==> src/rtl/core_mc_seq.sv <==
// ---------------------------------------------------------------------------
// core_mc_seq -- multi-cycle instruction sequencer for the RV64 core.
//
// Owns the PC, the instruction register (IR) and the memory-data register
// (MDR). Instruction and data memory are reached over req/ack handshakes, so
// either memory may take any number of cycles. The decoder, execute unit and
// control-flow logic stay combinational and are fed from the IR. Their
// results are captured in EXEC and used later in MEM and WB.
//
// State flow: FETCH -> EXEC -> (MEM) -> WB -> FETCH | HALT
//
// Optional build macro: CORE_MC_PERF_EN adds the perf_cycles, perf_instret
// and perf_mem_stall counter outputs.
//
// Ports:
//   clk, rst            clock; asynchronous active-low reset
//   imem_req/addr       fetch request and address (pc[ADDR_W-1:0])
//   imem_ack/rdata      fetch completion and instruction word
//   dmem_req/we/addr/wdata   data request; addr and wdata registered in EXEC
//   dmem_ack/rdata      data completion and load data
//   ir, pc              instruction register (to decoder) and current PC
//   ex_*                combinational results from decode/execute/control-flow
//   halt_req            stop once the current instruction retires
//   rf_we, rf_wdata     register-file write strobe and data (one pulse in WB)
//   retire              one-cycle pulse per retired instruction
//   halted              high while in HALT
//   result              last value written to the register file
// ---------------------------------------------------------------------------
module core_mc_seq #(
  parameter int                XLEN     = 64,
  parameter int                ADDR_W   = 13,
  parameter logic [XLEN-1:0]   RESET_PC = '0
) (
  input  logic              clk,
  input  logic              rst,
  output logic              imem_req,
  output logic [ADDR_W-1:0] imem_addr,
  input  logic              imem_ack,
  input  logic [31:0]       imem_rdata,
  output logic              dmem_req,
  output logic              dmem_we,
  output logic [ADDR_W-1:0] dmem_addr,
  output logic [XLEN-1:0]   dmem_wdata,
  input  logic              dmem_ack,
  input  logic [XLEN-1:0]   dmem_rdata,
  output logic [31:0]       ir,
  output logic [XLEN-1:0]   pc,
  input  logic [XLEN-1:0]   ex_next_pc,
  input  logic [XLEN-1:0]   ex_result,
  input  logic [ADDR_W-1:0] ex_mem_addr,
  input  logic [XLEN-1:0]   ex_mem_wdata,
  input  logic              ex_is_load,
  input  logic              ex_is_store,
  input  logic              ex_wb_en,
  input  logic              halt_req,
  output logic              rf_we,
  output logic [XLEN-1:0]   rf_wdata,
  output logic              retire,
  output logic              halted,
  output logic [XLEN-1:0]   result
`ifdef CORE_MC_PERF_EN
  ,
  output logic [XLEN-1:0]   perf_cycles,
  output logic [XLEN-1:0]   perf_instret,
  output logic [XLEN-1:0]   perf_mem_stall
`endif
);

  typedef enum logic [2:0] {
    ST_FETCH = 3'd0,
    ST_EXEC  = 3'd1,
    ST_MEM   = 3'd2,
    ST_WB    = 3'd3,
    ST_HALT  = 3'd4
  } state_t;

  localparam logic [31:0] NOP = 32'h0000_0013;

  state_t              state_reg;
  logic [XLEN-1:0]     pc_reg;
  logic [31:0]         ir_reg;
  logic [XLEN-1:0]     mdr_reg;
  logic                imem_req_reg;
  logic                dmem_req_reg;
  logic [XLEN-1:0]     next_pc_reg;
  logic [XLEN-1:0]     ex_result_reg;
  logic [ADDR_W-1:0]   mem_addr_reg;
  logic [XLEN-1:0]     mem_wdata_reg;
  logic                is_load_reg;
  logic                is_store_reg;
  logic                wb_en_reg;
  logic                halt_pend_reg;
  logic [XLEN-1:0]     result_reg;
  logic [XLEN-1:0]     wb_data;

  // Writeback data depends only on registered state, never on live inputs.
  assign wb_data = is_load_reg ? mdr_reg : ex_result_reg;

  always_ff @(posedge clk or negedge rst) begin
    if (!rst) begin
      state_reg     <= ST_FETCH;
      pc_reg        <= RESET_PC;
      ir_reg        <= NOP;
      mdr_reg       <= '0;
      imem_req_reg  <= 1'b0;
      dmem_req_reg  <= 1'b0;
      next_pc_reg   <= '0;
      ex_result_reg <= '0;
      mem_addr_reg  <= '0;
      mem_wdata_reg <= '0;
      is_load_reg   <= 1'b0;
      is_store_reg  <= 1'b0;
      wb_en_reg     <= 1'b0;
      halt_pend_reg <= 1'b0;
      result_reg    <= '0;
    end else begin
      // A halt request seen before WB is remembered so it still applies
      // even if the requester has already let go of it.
      if (halt_req && state_reg != ST_HALT)
        halt_pend_reg <= 1'b1;

      case (state_reg)
        ST_FETCH: begin
          // Request goes out the cycle after entry; an ack while no request
          // is outstanding is ignored.
          if (!imem_req_reg) begin
            imem_req_reg <= 1'b1;
          end else if (imem_ack) begin
            ir_reg       <= imem_rdata;
            imem_req_reg <= 1'b0;
            state_reg    <= ST_EXEC;
          end
        end

        ST_EXEC: begin
          next_pc_reg   <= ex_next_pc;
          ex_result_reg <= ex_result;
          mem_addr_reg  <= ex_mem_addr;
          mem_wdata_reg <= ex_mem_wdata;
          // Store wins when both flags are set.
          is_store_reg  <= ex_is_store;
          is_load_reg   <= ex_is_load & ~ex_is_store;
          wb_en_reg     <= ex_wb_en;
          state_reg     <= (ex_is_load || ex_is_store) ? ST_MEM : ST_WB;
        end

        ST_MEM: begin
          if (!dmem_req_reg) begin
            dmem_req_reg <= 1'b1;
          end else if (dmem_ack) begin
            if (is_load_reg)
              mdr_reg <= dmem_rdata;
            dmem_req_reg <= 1'b0;
            state_reg    <= ST_WB;
          end
        end

        ST_WB: begin
          pc_reg <= next_pc_reg;
          if (wb_en_reg)
            result_reg <= wb_data;
          if (halt_req || halt_pend_reg) begin
            state_reg <= ST_HALT;
          end else begin
            state_reg <= ST_FETCH;
          end
          halt_pend_reg <= 1'b0;
        end

        ST_HALT: begin
          state_reg <= ST_HALT;
        end

        default: begin
          state_reg <= ST_FETCH;
        end
      endcase
    end
  end

  // All outputs come from registers or from a state decode.
  assign imem_req   = imem_req_reg;
  assign imem_addr  = pc_reg[ADDR_W-1:0];
  assign dmem_req   = dmem_req_reg;
  assign dmem_we    = dmem_req_reg & is_store_reg;
  assign dmem_addr  = mem_addr_reg;
  assign dmem_wdata = mem_wdata_reg;
  assign ir         = ir_reg;
  assign pc         = pc_reg;
  assign rf_we      = (state_reg == ST_WB) & wb_en_reg;
  assign rf_wdata   = wb_data;
  assign retire     = (state_reg == ST_WB);
  assign halted     = (state_reg == ST_HALT);
  assign result     = result_reg;

`ifdef CORE_MC_PERF_EN
  logic [XLEN-1:0] perf_cycles_reg;
  logic [XLEN-1:0] perf_instret_reg;
  logic [XLEN-1:0] perf_mem_stall_reg;

  always_ff @(posedge clk or negedge rst) begin
    if (!rst) begin
      perf_cycles_reg    <= '0;
      perf_instret_reg   <= '0;
      perf_mem_stall_reg <= '0;
    end else begin
      if (state_reg != ST_HALT)
        perf_cycles_reg <= perf_cycles_reg + 1'b1;
      if (state_reg == ST_WB)
        perf_instret_reg <= perf_instret_reg + 1'b1;
      if ((imem_req_reg && !imem_ack) || (dmem_req_reg && !dmem_ack))
        perf_mem_stall_reg <= perf_mem_stall_reg + 1'b1;
    end
  end

  assign perf_cycles    = perf_cycles_reg;
  assign perf_instret   = perf_instret_reg;
  assign perf_mem_stall = perf_mem_stall_reg;
`endif

endmodule

==> config.mk <==
export PLATFORM = asap7
export DESIGN_NAME = core_mc_seq
export DESIGN_NICKNAME = d
export VERILOG_FILES = /design/src/rtl/core_mc_seq.sv
export SDC_FILE = /design/constraint.sdc
export NUM_CORES = 1
export LEC_CHECK = 0
export ABC_AREA = 0
export BUFFER_PORTS_ARGS = -buffer_cell BUFx3_ASAP7_75t_R
export CAP_MARGIN = 25
export CORE_ASPECT_RATIO = 2
export CORE_MARGIN = 1
export CORE_UTILIZATION = 48
export CORNER = BC
export DETAILED_ROUTE_END_ITERATION = 7
export GPL_ROUTABILITY_DRIVEN = 0
export HOLD_SLACK_MARGIN = 6.0
export MAX_ROUTING_LAYER = M5
export PLACE_DENSITY_LB_ADDON = 0.3
export SYNTH_ARGS = -nofsm -noshare
export SYNTH_HDL_FRONTEND = slang
export SYNTH_SLANG_ARGS = --single-unit
==> constraint.sdc <==
# times in ps, capacitances in fF
create_clock -name clk -period 180 [get_ports clk]
set_input_delay 0 -clock clk [delete_from_list [all_inputs] [get_ports clk]]
set_output_delay 0 -clock clk [all_outputs]
set_load 3 [all_outputs]
==> out/metrics.cfg, run 1 <==
[status]
outcome = finished, violations left
violations = negative hold slack, negative setup slack

[power]
power_density_nw_per_um2 = 51480
vdd_ir_drop_max_mv = 22.85
total_power_mw = 27.90
p_leak_nw = 319.2

[finish]
n_fill_cell = 1047
multiInputGateArea_um2 = 114.1
nets = 4831
stdcell_count = 4788
drive_above_1_share_pct = 65.50
diodes = 0
regArea_um2 = 166.0
area_delta_synth_final_pct = 91.75

[timing]
fin_ws_ps = -54.53
max_freq_mhz = 4264
tightestPinTransition_ps = 211.3
final-setup-viol-count = 503
fin_setup_tns_ps = -16219
finalCritPeriodShare_pct = 130.3
layout_min_cycle_time_ps = 234.5
maxSlewHeadroom_pct = 33.95
holdWs_ps = -43.48
rsz0062_at_grt = yes
fin_worst_skew_ps = 12.66
hold_viol = 100
drv_slew = 0

[placement]
dp_cells = 3125
port_buffers = 628
dp_hpwl_um = 5498

[detailed_routing]
wl_m2_um = 3614
avgRoutedWirePerCell_um = 3.098
highest_layer = M5
drtIter0Drc = 991
m3_length_um = 7507
via_per_inst = 7.217
dr.pass1.iters = 4
vias = 34550
wl_um = 14830
drtAntennaViolNets = 0
m4_wirelength_um = 2826
drcViolationCount = 0

[worst_setup_path]
worstSetupStartpointType = flip-flop
critical_path.slowest_cell = DFFASRHQNx1
worstReg2RegStart = state_reg[2]
crit_start = state_reg[2]
endpoint_kind = flip-flop
path_cells = BUFx3 -> BUFx6f -> AND2x4 -> AND5x2 -> BUFx12f -> BUFx12f -> NOR2x2 -> AO21x2
crit_top_cell = BUFx12f
cp_max_fo = 8
crit_type = flip-flop to flip-flop
slowest_delay_ps = 50
worstPathRequired_ps = 242
crit_arrival_ps = 297

[synth]
ys_seq_area_share_pct = 58.75
synth-async-reset-ratio_pct = 100.0
synthFlopType = DFFASRHQNx1
yosys_warnings = 1
ys_seq_elements = 438
synth_area_per_cell_um2 = 0.1547
synth.distinct_cells = 23
synth_area_um2 = 282.6
syn_inst = 1827

[clock_tree]
cts_sinks = 438
cts_max_level = 1
cts_root_buf = BUFx8
cts_tree = built
clk_latency_ps = 77
clock_path_buffers = 3
numCtsBuffers = 20
clk_pin_slew_ps = 34

[flow_run]
maxCapViolCount = 0

[floorplan]
die_h_um = 36.32
ios = 629
die_area_um2 = 695.7
initial_core_util_pct = 48.53
core_area_um2 = 582.4
dieWidth_um = 19.16
fp-row-count = 126

[global_routing]
grt_usage_pct = 20.66
grt_pass1_vias = 24320
grt_pass1_wl_um = 13900
grt_max_degree = 54
grt_overflow_total = 0

[worst_hold_path]
hp-class = input port to flip-flop
min-delay-start = ex_mem_addr[2]

[cell families after synthesis]
family / synth area share (%)
buf+inv: 8.207
flops: 58.75
other cells: 0.01548
simple gates: 15.92
xor+xnor: 0.05674
compound gates: 17.05
[synth_stat cells (3+ instances only)]
library cell	instances	area, um2
AND3x1	6	0.5249
BUFx3	38	3.324
NAND2x1	65	5.686
AOI21x1	66	7.698
OA21x2	66	6.736
BUFx4f	9	1.050
DFFASRHQNx1	438	166.0
NOR2x1	307	26.86
BUFx2	59	4.301
AND2x2	129	11.28
INVx2	3	0.1750
INVx1	244	10.67
AO21x2	76	7.757
AO21x1	296	25.89
BUFx6f	9	1.312
BUFx12f	9	2.362
[critical path, delay by kind of cell (launching register included)]
kind | cells | cell delay (ps)
DFF | 1 | 50
AOI/OAI and AO/OA | 1 | 19
buffers and inverters | 4 | 73
and+or+nand+nor | 3 | 63
[layer usage]
| metal | track usage, % | vias up |
|---|---|---|
| M4 | 6.295 | 748 |
| M3 | 34.99 | 5439 |
| M1 | - | 10600 |
| M5 | 3.301 | 0 |
| M7 | - | - |
| M2 | 32.54 | 17770 |
| M6 | - | 0 |
[worst paths after layout]
path                                        to  slack, ps  cells past startpoint
worst max-delay path               mdr_reg[49]        -55                      8
worst min-delay path              dmem_addr[2]        -43                      4
worst max register to register     mdr_reg[49]        -55                      8
worst min register to register        imem_req         43                      1
max in group asynchronous        dmem_wdata[3]         58                      6
min in group asynchronous       dmem_wdata[32]         17                      6
[final cells by class]
| type | count | share of cell area, % |
|---|---|---|
| inverters | 247 | 2.020 |
| clock buffers | 27 | 1.340 |
| repair buffers | 2358 | 39.76 |
| well taps | 252 | 1.356 |
| tie cells | 438 | 3.535 |
| clock inverters | 9 | 0.3013 |
| multi-input cells | 1019 | 21.05 |
| flip-flops and latches | 438 | 30.64 |
[through the flow]
| step | cell area [um2] | worst slack [ps] | util [%] |
|---|---|---|---|
| global placement | 364.6 | -4.248 | 62.61 |
| detailed placement | 364.6 | -6.585 | 62.61 |
| global route | 541.9 | -50.78 | 93.06 |
| finish | 541.9 | -54.53 | 93.06 |
| floorplan | 301.8 | -0.2017 | - |
| CTS | 452.9 | -37.52 | 77.78 |
[timing repair]
item / CTS / global route
hold buffers: 652 / 800
setup endpoints to repair: 377 / 499
gates resized for setup: 426 / 378
cloned: 58 / 44
hold endpoints to repair: 732 / 300
setup buffers: 31 / 55
pin swaps: 54 / 60
[placed cells by master, fill, tap and decap left out, types with 12 or more instances in the layout]
cell         instances
AND2x2              82
AND2x4              48
AO21x1             296
AO21x2              76
AOI21x1             66
BUFx12f            141
BUFx16f             22
BUFx2             1454
BUFx3              676
BUFx4f              12
BUFx6f              66
DFFASRHQNx1        438
INVx1              242
NAND2x1             30
NAND2x2             35
NOR2x1              51
NOR2x2             256
OA21x2              66
TIEHIx1            438
[report_power, final]
part / internal (mW) / switching [mW] / total (mW)
clock: 1.18 / 1.40 / 2.58
combinational: 9.09 / 7.97 / 17.1
sequential: 6.24 / 2.02 / 8.25
total: 16.5 / 11.4 / 27.9
Note: power is estimated with default switching activity, not from simulation.
==> run 2: changes to the inputs <==
Settings changed: PLACE_DENSITY_LB_ADDON 0.3 to 0.15.
==> run 2 against run 1 <==
Against the previous run: the run still ends with negative hold slack, negative setup slack unresolved; die area unchanged; cell count down 1.1%; non-clock buffer count decreased by 53; sequential cell count is the same; hold slack improved by 8.4 ps; critical path type unchanged; critical endpoint is now mdr_reg[53]; largest cell class unchanged.
==> out/metrics.cfg, run 2 (synthesis results as in run 1) <==
[status]
outcome = finished, violations left
violations = negative hold slack, negative setup slack

[clock_tree]
clk_latency_ps = 72  ; -5 ps
cts_tree = built
cts_max_level = 1  ; unchanged
clk_pin_slew_ps = 17  ; -17 ps
numCtsBuffers = 20  ; unchanged
cts_sinks = 438  ; unchanged
cts_root_buf = BUFx8
clock_path_buffers = 3  ; unchanged

[worst_setup_path]
worstPathRequired_ps = 242  ; about the same
critical_path.slowest_cell = DFFASRHQNx1
endpoint_kind = flip-flop
ff2ff_setup_slack_ps = -38  ; +16 ps
crit_arrival_ps = 280  ; -17 ps
crit_type = flip-flop to flip-flop
path_cells = BUFx6f -> INVx8 -> BUFx3 -> AND5x2 -> BUFx6f -> BUFx12f -> BUFx12f -> NOR2x1 -> AO21x2
worstSetupStartpointType = flip-flop
cp_max_fo = 7  ; -1
slowest_delay_ps = 47  ; -3 ps

[timing]
holdWs_ps = -35.10  ; +8.373 ps
final-setup-viol-count = 502  ; -0.20%
max_freq_mhz = 4585  ; +7.5%
maxSlewHeadroom_pct = 35.00  ; +1.0 points
layout_min_cycle_time_ps = 218.1  ; -16.42 ps
finalCritPeriodShare_pct = 121.2  ; -9.1 points
tightestPinTransition_ps = 208.0  ; -3.338 ps
rsz0062_at_grt = yes
fin_setup_tns_ps = -9633  ; +6586 ps
fin_ws_ps = -38.11  ; +16.42 ps
hold_viol = 100  ; unchanged
drv_slew = 0  ; unchanged
fin_worst_skew_ps = 9.038  ; -3.623 ps

[finish]
final_common_cell = BUFx2
n_fill_cell = 1524  ; +46%
drive_above_1_share_pct = 62.79  ; -2.7 points
area_delta_synth_final_pct = 84.56
final_cell_mix = BUFx2, BUFx3, DFFASRHQNx1, TIEHIx1, AO21x1
nets = 4779  ; -1.1%
diodes = 0  ; unchanged
final_area_um2 = 521.6  ; -3.7%

[detailed_routing]
highest_layer = M5
avgRoutedWirePerCell_um = 2.683  ; -13%
wl_m2_um = 3361  ; -7.0%
m4_wirelength_um = 2160  ; -24%
vias = 31780  ; -8.0%
drtIter0Drc = 870  ; -12%
m3_length_um = 6562  ; -13%
dr.pass1.iters = 4  ; unchanged
via_per_inst = 6.713  ; -7.0%
wl_um = 12710  ; -14%
drtAntennaViolNets = 0  ; unchanged
drcViolationCount = 0  ; unchanged

[global_routing]
grt_overflow_total = 0  ; unchanged
grt_pass1_vias = 24010  ; -1.3%
grt_pass1_wl_um = 13470  ; -3.1%
grt_usage_pct = 20.02  ; -0.63 points
grt_max_degree = 46  ; -15%

[floorplan]
dieWidth_um = 19.16  ; unchanged
fp-row-count = 126  ; unchanged
die_area_um2 = 695.7  ; unchanged
core_area_um2 = 582.4  ; unchanged
ios = 629  ; unchanged
initial_core_util_pct = 48.53  ; unchanged
die_h_um = 36.32  ; unchanged

[power]
p_leak_nw = 292.4  ; -8.4%
p_seq_share_pct = 30.5  ; +0.9 points
p_int_mw = 15.73  ; -4.7%
pwr-share-comb_pct = 60.0  ; -1.2 points
clkPwrFrac_pct = 9.5  ; +0.2 points
vdd_ir_drop_max_mv = 17.40  ; -24%
p_sw_share_pct = 39.70  ; -1.1 points
total_power_mw = 26.09  ; -6.5%
power_density_nw_per_um2 = 50010  ; -2.8%
power_switching_mw = 10.36  ; -9.1%

[placement]
dp_hpwl_um = 5493  ; -0.10%
placed_area_um2 = 364.0  ; -0.18%
port_buffers = 628  ; unchanged

[flow_run]
maxCapViolCount = 0  ; unchanged

[worst_hold_path]
hp-class = input port to flip-flop

==> run 2: changes by cell type in the layout (fill, tap and decap cells not counted), sizes merged <==
cell / before / now
BUF: 2385 / 2333
CKINVDC: 3 / 0
AND3: 8 / 9
INV: 253 / 254
==> run 2: final cells by class <==
cell class / count / area [um2] / area share, %
tap: 252 / 7.348 / 1.409
sequential: 438 / 166.0 / 31.83
tie: 438 / 19.16 / 3.673
inverter: 247 / 11.05 / 2.119
multi-input combinational: 1020 / 105.9 / 20.31
clock buffer: 28 / 7.334 / 1.406
timing repair buffer: 2305 / 204.1 / 39.12
clock inverter: 7 / 0.6853 / 0.1314
==> run 2: routing by layer <==
layer | global-route usage [%] | vias to the layer above
M7 | - | -
M4 | 6.114 | 504
M1 | - | 10490
M2 | 32.03 | 16730
M6 | - | 0
M5 | 3.249 | 0
M3 | 33.49 | 4062
==> run 2: worst max-delay path, delay by kind of cell, from the launching register on <==
kind	cells	cell delay [ps]
buf+inv	6	97
flops	1	47
simple gates	2	33
compound gates	1	19
==> run 2: metrics by stage <==
step	util, %	std cells	setup slack, ps
floorplan	-	2264	-0.2017
global placement	62.50	3112	-4.742
detailed placement	62.50	3112	-7.952
CTS	77.57	3904	-34.73
global route	89.57	4735	-42.59
finish	89.57	4735	-38.11
==> run 2: power by group through the flow <==
stage	logic, mW	registers (mW)	clock network, mW
detailed placement	11.2	7.54	0
global route	16.0	7.99	2.54
floorplan	7.94	7.39	0
global placement	11.1	7.51	0
CTS	13.8	7.64	2.44
finish	15.6	7.96	2.48
==> run 2: final timing paths <==
check	from	to	depth (start not counted)
setup reg to reg	is_load_reg	mdr_reg[53]	9
max in group asynchronous	rst	result[30]	6
setup / recovery	is_load_reg	mdr_reg[53]	9
hold / removal	ex_next_pc[25]	next_pc_reg[25]	4
hold reg to reg	imem_req	imem_req	1
min in group asynchronous	rst	result[0]	5
==> run 2: timing repair <==
item,CTS,global route
resized for setup,371,167
setup buffers,36,32
pin swaps,46,43
hold endpoints to repair,747,300
gates cloned,68,17
endpoints found under the setup margin,438,498
hold buffers,653,792
